File: src/rtl/conv_pkg.sv
// rtl/conv_pkg.sv - shared state encoding and defaults for the conv-accumulate sequencer
package conv_pkg;

    localparam int KernelSizeDef = 9;
    localparam int InputDim      = 4;

    typedef enum logic [2:0] {
        ST_IDLE,
        ST_CLEAR,
        ST_LOAD_W,
        ST_STREAM,
        ST_DRAIN,
        ST_NEXT,
        ST_DONE
    } state_t;

endpackage

File: src/rtl/conv_accum_sched_beat_counter.sv
// rtl/conv_accum_sched_beat_counter.sv - beat counter with clear, enable and terminal-count compare
module beat_counter #(
    parameter int Width    = 8,
    parameter bit Saturate = 1'b0
) (
    input  logic             Clk,
    input  logic             Rst_n,
    input  logic             clear,
    input  logic             en,
    input  logic [Width-1:0] limit,
    output logic             hit
);

    logic [Width-1:0] count;

    // Saturating instances hold at all-ones so a late strobe can never wrap back to a match.
    always_ff @(posedge Clk or negedge Rst_n) begin
        if (!Rst_n) begin
            count <= '0;
        end else if (clear) begin
            count <= '0;
        end else if (en && !(Saturate && (&count))) begin
            count <= count + Width'(1);
        end
    end

    assign hit = (count == limit);

endmodule

File: src/rtl/conv_accum_sched.sv
// rtl/conv_accum_sched.sv - layer sequencer for the 4-channel conv-accumulate datapath
// Optional drain watchdog: define CONV_ACCUM_SCHED_TIMEOUT_EN.
module conv_accum_sched
    import conv_pkg::*;
#(
    parameter int KernelSize = KernelSizeDef,
    parameter int GroupWidth = 8,
    parameter int PixWidth   = 18,
    parameter int OutWidth   = 16
`ifdef CONV_ACCUM_SCHED_TIMEOUT_EN
    ,
    parameter int TimeoutCycles = 1024
`endif
) (
    input  logic                  Clk,
    input  logic                  Rst_n,
    input  logic                  start,
    input  logic [GroupWidth-1:0] cfg_groups,
    input  logic [PixWidth-1:0]   cfg_pixels,
    input  logic [OutWidth-1:0]   cfg_outputs,
    input  logic                  src_w_valid,
    output logic                  src_w_ready,
    input  logic                  src_d_valid,
    output logic                  src_d_ready,
    output logic                  conv_rst,
    output logic                  weight_valid,
    output logic                  data_valid,
    input  logic                  wr_en_conv,
    output logic                  acc_zero,
    output logic [GroupWidth-1:0] group_idx,
    output logic                  busy,
    output logic                  done,
    output logic                  err_timeout
);

    localparam int WcntWidth = $clog2(KernelSize + 1);

    state_t                state;
    state_t                state_nxt;
    logic [GroupWidth-1:0] groups_q;
    logic [PixWidth-1:0]   pixels_q;
    logic [OutWidth-1:0]   outputs_q;
    logic                  w_hs;
    logic                  d_hs;
    logic                  o_en;
    logic                  cnt_clear;
    logic                  w_last;
    logic                  d_last;
    logic                  o_hit;
    logic                  last_group;
    logic                  timeout_hit;

    assign w_hs       = (state == ST_LOAD_W) && src_w_valid;
    assign d_hs       = (state == ST_STREAM) && src_d_valid;
    assign o_en       = wr_en_conv && ((state == ST_LOAD_W) || (state == ST_STREAM) || (state == ST_DRAIN));
    assign cnt_clear  = (state == ST_CLEAR);
    assign last_group = (group_idx == groups_q - GroupWidth'(1));

    beat_counter #(.Width(WcntWidth)) u_wcnt (
        .Clk   (Clk),
        .Rst_n (Rst_n),
        .clear (cnt_clear),
        .en    (w_hs),
        .limit (WcntWidth'(KernelSize - 1)),
        .hit   (w_last)
    );

    beat_counter #(.Width(PixWidth)) u_dcnt (
        .Clk   (Clk),
        .Rst_n (Rst_n),
        .clear (cnt_clear),
        .en    (d_hs),
        .limit (pixels_q - PixWidth'(1)),
        .hit   (d_last)
    );

    // Writes start while pixels are still streaming, so ocnt runs from LOAD_W onward.
    beat_counter #(.Width(OutWidth), .Saturate(1'b1)) u_ocnt (
        .Clk   (Clk),
        .Rst_n (Rst_n),
        .clear (cnt_clear),
        .en    (o_en),
        .limit (outputs_q),
        .hit   (o_hit)
    );

`ifdef CONV_ACCUM_SCHED_TIMEOUT_EN
    localparam int TcntWidth = $clog2(TimeoutCycles + 1);

    logic [TcntWidth-1:0] tcnt;
    logic                 err_q;

    assign timeout_hit = (state == ST_DRAIN) && !o_hit && (tcnt == TcntWidth'(TimeoutCycles - 1));
    assign err_timeout = err_q;

    always_ff @(posedge Clk or negedge Rst_n) begin
        if (!Rst_n) begin
            tcnt  <= '0;
            err_q <= 1'b0;
        end else begin
            tcnt <= (state == ST_DRAIN) ? tcnt + TcntWidth'(1) : '0;
            if ((state == ST_IDLE) && start) begin
                err_q <= 1'b0;
            end else if (timeout_hit) begin
                err_q <= 1'b1;
            end
        end
    end
`else
    assign timeout_hit = 1'b0;
    assign err_timeout = 1'b0;
`endif

    always_ff @(posedge Clk or negedge Rst_n) begin
        if (!Rst_n) begin
            state <= ST_IDLE;
        end else begin
            state <= state_nxt;
        end
    end

    always_comb begin
        state_nxt = state;
        case (state)
            ST_IDLE:   if (start) state_nxt = ST_CLEAR;
            ST_CLEAR:  state_nxt = ST_LOAD_W;
            ST_LOAD_W: if (w_hs && w_last) state_nxt = (pixels_q == '0) ? ST_DRAIN : ST_STREAM;
            ST_STREAM: if (d_hs && d_last) state_nxt = ST_DRAIN;
            ST_DRAIN:  if (o_hit || timeout_hit) state_nxt = ST_NEXT;
            ST_NEXT:   state_nxt = last_group ? ST_DONE : ST_CLEAR;
            ST_DONE:   state_nxt = ST_IDLE;
            default:   state_nxt = ST_IDLE;
        endcase
    end

    always_comb begin
        conv_rst     = 1'b0;
        src_w_ready  = 1'b0;
        src_d_ready  = 1'b0;
        weight_valid = 1'b0;
        data_valid   = 1'b0;
        done         = 1'b0;
        case (state)
            ST_CLEAR:  conv_rst = 1'b1;
            ST_LOAD_W: begin
                src_w_ready  = 1'b1;
                weight_valid = src_w_valid;
            end
            ST_STREAM: begin
                src_d_ready = 1'b1;
                data_valid  = src_d_valid;
            end
            ST_DONE:   done = 1'b1;
            default:   ;
        endcase
    end

    assign busy     = (state != ST_IDLE);
    assign acc_zero = busy && (group_idx == '0);

    // Zero groups is run as a single pass.
    always_ff @(posedge Clk or negedge Rst_n) begin
        if (!Rst_n) begin
            groups_q  <= '0;
            pixels_q  <= '0;
            outputs_q <= '0;
        end else if ((state == ST_IDLE) && start) begin
            groups_q  <= (cfg_groups == '0) ? GroupWidth'(1) : cfg_groups;
            pixels_q  <= cfg_pixels;
            outputs_q <= cfg_outputs;
        end
    end

    always_ff @(posedge Clk or negedge Rst_n) begin
        if (!Rst_n) begin
            group_idx <= '0;
        end else if ((state == ST_NEXT) && !last_group) begin
            group_idx <= group_idx + GroupWidth'(1);
        end else if (state == ST_DONE) begin
            group_idx <= '0;
        end
    end

endmodule

File: config.mk
export PLATFORM = ihp-sg13g2
export DESIGN_NAME = conv_accum_sched
export DESIGN_NICKNAME = d
export VERILOG_FILES = /design/src/rtl/conv_pkg.sv /design/src/rtl/conv_accum_sched_beat_counter.sv /design/src/rtl/conv_accum_sched.sv
export SDC_FILE = /design/constraint.sdc
export NUM_CORES = 1
export LEC_CHECK = 0
export BUFFER_PORTS_ARGS = -buffer_cell sg13g2_buf_4
export CAP_MARGIN = 20
export CORE_UTILIZATION = 35
export CTS_CLUSTER_DIAMETER = 30
export DETAILED_ROUTE_END_ITERATION = 10
export HOLD_SLACK_MARGIN = 0.1
export PLACE_DENSITY = 0.55
export SETUP_SLACK_MARGIN = 0.4
export SYNTH_ARGS = -nofsm -noshare
export SYNTH_HDL_FRONTEND = slang
export SYNTH_SLANG_ARGS = --single-unit
File: constraint.sdc
create_clock -name Clk -period 2.25 [get_ports Clk]
set_clock_uncertainty 0.05 [all_clocks]
set_input_delay 0.1125 -clock Clk [delete_from_list [all_inputs] [get_ports Clk]]
set_output_delay 0.1125 -clock Clk [all_outputs]
set_load 0.005 [all_outputs]
Word level (Yosys, flattened, before mapping)
Index checks and enable logic that the tools add are counted.
Widths: inputs -> output; s select.
{"block": "totals", "elab_cells": 74, "in_bits": 48, "output_inout_bits": 17, "register_bits": 91}
{"block": "op_classes", "n_reduce_logical": 24, "add_sub_neg": 6, "eq_ne": 14, "muxes": 22}
{"operator": "$mux 18", "n": 2}
{"operator": "$mux 16", "n": 2}
{"operator": "$mux 8", "n": 3}
{"operator": "$add 18x1->18 const B", "n": 1}
{"operator": "$eq 18x18->1", "n": 1}
{"operator": "$logic_not 18->1", "n": 1}
{"operator": "$mux 3", "n": 6}
{"operator": "$pmux 3 s6", "n": 1}
{"operator": "$sub 18x1->18 const B", "n": 1}
{"operator": "$add 16x1->16 const B", "n": 1}
{"operator": "$eq 16x16->1", "n": 1}
{"operator": "$logic_not 8->1", "n": 2}
{"operator": "$reduce_and 16->1", "n": 1}
{"operator": "$eq 3x3->1 const B", "n": 3}
{"operator": "$logic_and 1x1->1", "n": 9}
{"operator": "$add 8x1->8 const B", "n": 1}
{"operator": "$eq 8x8->1", "n": 1}
{"operator": "$mux 4", "n": 2}
{"operator": "$reduce_bool 2->1", "n": 4}
{"operator": "$sub 8x1->8 const B", "n": 1}
{"operator": "$eq 3x2->1 const B", "n": 2}
{"operator": "$mux 1", "n": 6}
{"operator": "$add 4x1->4 const B", "n": 1}
{"operator": "$eq 4x4->1 const B", "n": 1}
{"operator": "other kinds (8)", "n": 12}

Logic depth before layout (Yosys ltp)
{"block": "depth", "word_depth": 7, "mapped_depth": 9}

Modules after synthesis
Synthesis repeated with hierarchy kept, for this count alone.
{"block": "unflattened", "hier_cells": 536, "area_unflattened_um2": 9393.1}
{"mod": "conv_accum_sched", "area_each_um2": 5229.0, "cells_per_inst": 284, "n_inst": 1, "seq_area_each_um2": 2596.4}
{"mod": "beat_counter (u_dcnt)", "area_each_um2": 1999.5, "cells_per_inst": 117, "n_inst": 1, "seq_area_each_um2": 881.8}
{"mod": "beat_counter (u_ocnt)", "area_each_um2": 1785.4, "cells_per_inst": 115, "n_inst": 1, "seq_area_each_um2": 783.8}
{"mod": "beat_counter (u_wcnt)", "area_each_um2": 379.2, "cells_per_inst": 20, "n_inst": 1, "seq_area_each_um2": 196.0}

Least setup slack after synthesis
Ideal clock, no wire load.
{"block": "synth_path", "path_kind": "register -> register", "start": "register groups_q[1]", "end": "register group_idx[1]", "required_ns": 2.079, "path_stages_with_launch": 10, "path_slack_ns": 0.677, "arrival_time_ns": 1.402, "path_cell_list": "dfrbpq_1 -> buf_4 -> or4_1 -> nor3_1 -> mux2_1 -> nor4_2 -> or2_1 -> buf_8 -> nor4_1 -> or3_1"}
{"block": "synth_between", "elab_chain_cells": 5, "word_cells_on_any_way": 6}
{"element": "start: declaration", "line_no": "conv_accum_sched.sv:40", "source": "logic [GroupWidth-1:0] groups_q;"}
{"element": "start signal: assignment", "line_no": "conv_accum_sched.sv:168", "source": "groups_q <= (cfg_groups == '0) ? GroupWidth'(1) : cfg_groups;"}
{"element": "$sub 8x1->8 (*)", "line_no": "conv_accum_sched.sv:57", "source": "assign last_group = (group_idx == groups_q - GroupWidth'(1));"}
{"element": "$eq 8x8->1 (*)", "line_no": "conv_accum_sched.sv:57"}
{"element": "$logic_not 1->1 (*)", "line_no": "conv_accum_sched.sv:177", "source": "end else if ((state == ST_NEXT) && !last_group) begin"}
{"element": "$logic_and 1x1->1 (*)", "line_no": "conv_accum_sched.sv:177"}
{"element": "$mux 8 / $reduce_bool 2->1 (equally long branches)"}
{"element": "end signal: assignment", "line_no": "conv_accum_sched.sv:178", "source": "group_idx <= group_idx + GroupWidth'(1);"}
{"element": "end: declaration", "line_no": "conv_accum_sched.sv:30", "source": "output logic [GroupWidth-1:0] group_idx,"}
Every way passes the cells marked *; elsewhere a longest branch is shown, timed or not.
A chain may end at the register's enable or synchronous reset.

Final worst setup path
{"block": "layout_path", "start": "register pixels_q[0]", "end": "register state[2]"}
{"block": "layout_between", "elab_chain_cells": 5, "word_cells_on_any_way": 9}
{"element": "start: declaration", "line_no": "conv_accum_sched.sv:41", "source": "logic [PixWidth-1:0] pixels_q;"}
{"element": "start signal: assignment", "line_no": "conv_accum_sched.sv:169", "source": "pixels_q <= cfg_pixels;"}
{"element": "$sub 18x1->18", "line_no": "conv_accum_sched.sv:73", "source": ".limit (pixels_q - PixWidth'(1)),"}
{"element": "$eq 18x18->1", "line_no": "conv_accum_sched_beat_counter.sv:27", "source": "assign hit = (count == limit);"}
{"element": "$logic_and 1x1->1", "line_no": "conv_accum_sched.sv:128", "source": "ST_STREAM: if (d_hs && d_last) state_nxt = ST_DRAIN;"}
{"element": "$ne 2x1->1 (no source line)"}
{"element": "$reduce_and 4->1 (no source line)"}
{"element": "end signal: assignment", "line_no": "conv_accum_sched.sv:118", "source": "state <= state_nxt;"}
{"element": "end: declaration", "line_no": "conv_accum_sched.sv:38", "source": "state_t state;"}
Parallel ways exist; a longest one is shown, timed or not. The select of a mux whose other input is x is not followed.

==> results by stage <==
Setup path:
- Together, buffers and inverters on the worst path number 1.
- The slowest stage of the critical path belongs to the cell or4_1.
- The arrival time at the worst endpoint is 1820 ps.
- The cell type group with the largest total delay on the critical path is simple AND/OR/NAND/NOR gates.
- The slack of the worst reg-to-reg path is 560 ps.
- The worst setup path is launched from a register.
- The launch point of the worst path is pixels_q[0].
- The launch instance of the worst register-to-register path is pixels_q[0].
- The endpoint identified for the worst register-to-register timing path is state[2].
- The worst setup path is captured at a register.
- The required time of the critical path is 2380 ps.
- The maximum cell stage delay along the critical path is 330 ps.
- The worst reg2reg path depth is 8.
- The cell occurring most often along the worst timing path is and4_1.
- The class of the most critical setup path is register to register.
- Traced cell by cell, the critical path runs through or4_1 > nor4_2 > buf_2 > and4_1 > or4_1 > and4_1 > and4_1 > or2_1.
- The largest fanout of any net on the critical path is 7.

Drt:
- The routed layout has 4168 vias.
- The count of nets left with antenna violations after detail routing is 0.
- The first-pass detailed-route iteration total is 4.
- The average detailed-routed wire length per instance is 26.1 um.
- The overall routed net length is 18.0 mm.
- The DRC marker count from the first detailed-route iteration is 192.
- In the routed design, unresolved DRC markers number 0.
- The routed via count divided by cell count is 6.05.

STA:
- The final cycle utilization of the critical path is 75.1%.
- Headroom to the max-slew limit came out at 87.2%.
- The smallest clock period supported by the final layout is computed as 1690 ps.
- Setup violations remaining at the end of the flow were counted as 0.
- The max-fanout violation count was 1.
- The number of failing hold endpoints at the final stage is 0.
- The setup TNS after final layout is 0 ps.
- The transition time of the tightest slew-check pin is 320 ps.
- Setup repair after global routing left no endpoint under its margin.
- The highest clock rate is 0.592 GHz.
- The max-slew violation total from the final report came to 0.

Clocking:
- The tree built by TritonCTS fans out to 91 sinks.
- TritonCTS built the clock tree.
- The number of buffers between clock root and the deepest sink is 2.
- The clock tree root buffer cell is buf_8.
- The clock latency at the later pin of the worst-skew pair is 300 ps.
- Counting the buffers created by CTS gives 17.
- In this run the number of H-tree levels came out at 4.
- The clock slew seen by the registers of the worst setup and hold paths is 30 ps.

Cells and area:
- The repair_antennas step left the layout with diodes totalling 0.
- Of the cells placed in the final design, the portion with a size suffix greater than 1 is 13.5%.
- The area growth from synthesis to layout is 24.2%.
- The final layout net count is 734.
- Summing all non-filler instances in the final layout gives an area of 12000 um^2.

Power and ir drop:
- For this design the static power due to leakage is 1.02 uW.
- The sequential share of power is 53.3%.
- The internal power component is 4220 uW.
- The clock group share of total power is 29.0%.
- Power comes to 5380 uW.
- For this design the total switching power over the nets is 1160 uW.
- The highest ir drop seen on vdd is 4.81 mV.
- For this design the ratio of total power to cell area is 448 nW/um^2.
- The share of total power in combinational logic is 17.7%.
- In this run switching power makes up 21.6% of total power.

Synthesis:
- The share of the synthesized area in the top cell type is 46.0%.
- When the netlist entered floorplanning its net count stood at 609.
- The mapped cell area is 9680 um^2.
- The gate count after technology mapping is 561.
- The count of different cell masters after synthesis is 33.
- The number of synthesized register bits is 91.
- By instance count, the leading cell after synthesis is dfrbpq_1.
- Of all cell types, the one taking the most synthesized area is dfrbpq_1.
- For this run, the number of Yosys warnings is 1.
- For this run, the leading register cell type out of synthesis is dfrbpq_1.
- The sequential cell area fraction in the yosys report is 46.0%.
- The post-synthesis average cell area is 17.3 um^2.
- Counting instances in the post-synthesis netlist gives the leading cell types as 91 x dfrbpq_1, 62 x nor2_1, 51 x mux2_1.
- Yosys attributes the largest share of cell area to dfrbpq_1 46%, mux2_1 9.6%, xnor2_1 6.4%.

Die:
- The design received a total of 0 well taps at floorplan.
- The total core area is 26900 um^2.
- 65 I/O pins were placed.
- The effective utilization at floorplan is 36.0%.
- In this run the core area contains 43 standard-cell rows.
- The floorplan die area is 40500 um^2.
- From bottom edge to top edge, the die measures 201 um.
- The die is 201 um wide.

Global routing:
- The via count of the first global-routing pass is 4575.
- The number of antenna violations at the first check in global routing is 0.
- The maximum number of pins on one net before global-route repair is 17.
- The first-pass GRT wire length is 29.0 mm.
- Global routing finished with a remaining overflow of 0.
- Global routing consumed, over all layers together, 6.21% of the routing resources.

Hold path:
- Along the worst hold path, the cell count comes to 5.
- The class of the most critical hold timing path is input pin to register.
- For hold timing, the worst endpoint is state[0].
- The launch instance of the worst min-delay path is start.

Placed design:
- The count of buffers from port buffering is 63.
- Summed over all nets, the half-perimeter wirelength after detailed placement is 14.1 mm.
- The placer's final routability congestion estimate is 0.500.
- The area after detailed placement is 10500 um^2.

Status:
- The final reports fail on fanout limit.
- The flow ran to the end, but the final reports show violations.

Flow run:
- Across the run, the number of max-cap violations was 0.
[timing repair]
item | CTS | global route
hold buffers | 45 | 0
setup endpoints to repair | 0 | 9
resized for setup | 0 | 0
setup buffers | 0 | 2
hold endpoints to repair | 55 | 0
[metal layers]
layer	GRT usage (%)	vias up	wire length (um)
Metal5	0	-	0
Metal1	-	2260	-
Metal4	0	0	186
Metal3	10.1	52	8060
Metal2	15.3	1856	9710
[how the worst max path moves through the flow]
stage / cells after the start / endpoint / slack (ps)
after floorplan: 9 / group_idx[1] / 680
after global placement: 7 / group_idx[4] / 540
after detailed placement: 7 / group_idx[4] / 460
after CTS: 7 / group_idx[4] / 460
after global routing: 7 / state[2] / 420
final: 8 / state[2] / 560
[cells in the final DEF, fill, tap and decap left out, drive strengths merged]
cell / n
buf: 120
dfrbpq: 91
nor2: 62
mux2: 51
dlygate4sd3: 45
xnor2: 43
inv: 28
nand2: 28
xor2: 28
nand4: 26
nand3: 24
nor4: 18
nor3: 15
o21ai: 14
a21oi: 14
and2: 12
nand2b: 12
nor2b: 10
and4: 9
or4: 9
or3: 7
or2: 6
a221oi: 4
a22oi: 4
and3: 3
a21o: 3
nand3b: 2
tielo: 1
[worst reg2reg max path, stage delays in order (launching register included)]
cell      delay [ps]
dfrbpq_1         230
or4_1            330
nor4_2           120
buf_2            140
and4_1           170
or4_1            110
and4_1           150
and4_1           180
or2_1             90
[kinds of logic (layout without fill, tap and decap cells)]
group,count (synthesis),count (layout),share of synthesized area (%)
XOR/XNOR,71,71,10.6
buffers and inverters,65,193,5.25
flip-flops,91,91,46.0
multiplexers,51,51,9.56
AND/OR/NAND/NOR,243,243,24.4
other,1,1,0.0749
AO/OA/AOI/OAI,39,39,4.06
[power by group through the flow]
stage                     sequential, uW  combinational, uW  clock (uW)
after floorplan                     2790                715           0
after CTS                           2880                960        1600
after detailed placement            2890                903           0
final                               2870                951        1560
after global routing                2910               1060        1660
after global placement              2880                881           0
[area by class of cell]
type,instances,area [um^2]
Clock inverter,5,27.2
Clock buffer,17,749
Timing Repair Buffer,148,1950
Multi-Input combinational cell,404,4710
Tie cell,1,7.26
Fill cell,1575,14900
Inverter,23,125
Sequential cell,91,4460
[sequential cells by signal, summed over array words and instances, names as in the netlist]
| signal | count |
|---|---|
| u_ocnt.count | 16 |
| state | 3 |
| groups_q | 8 |
| group_idx | 8 |
| u_wcnt.count | 4 |
| pixels_q | 18 |
| u_dcnt.count | 18 |
| outputs_q | 16 |
[metrics by stage]
stage / setup WS (ps) / cells / utilization, % / hold WS (ps)
after detailed placement: 461 / 620 / 39.0 / 257
after global placement: 538 / 620 / 39.0 / 257
final: 561 / 689 / 44.7 / 146
after CTS: 457 / 687 / 44.6 / 138
after floorplan: 677 / 561 / - / 160
after global routing: 423 / 689 / 44.7 / 168
Power figures use the tool's default switching activity.
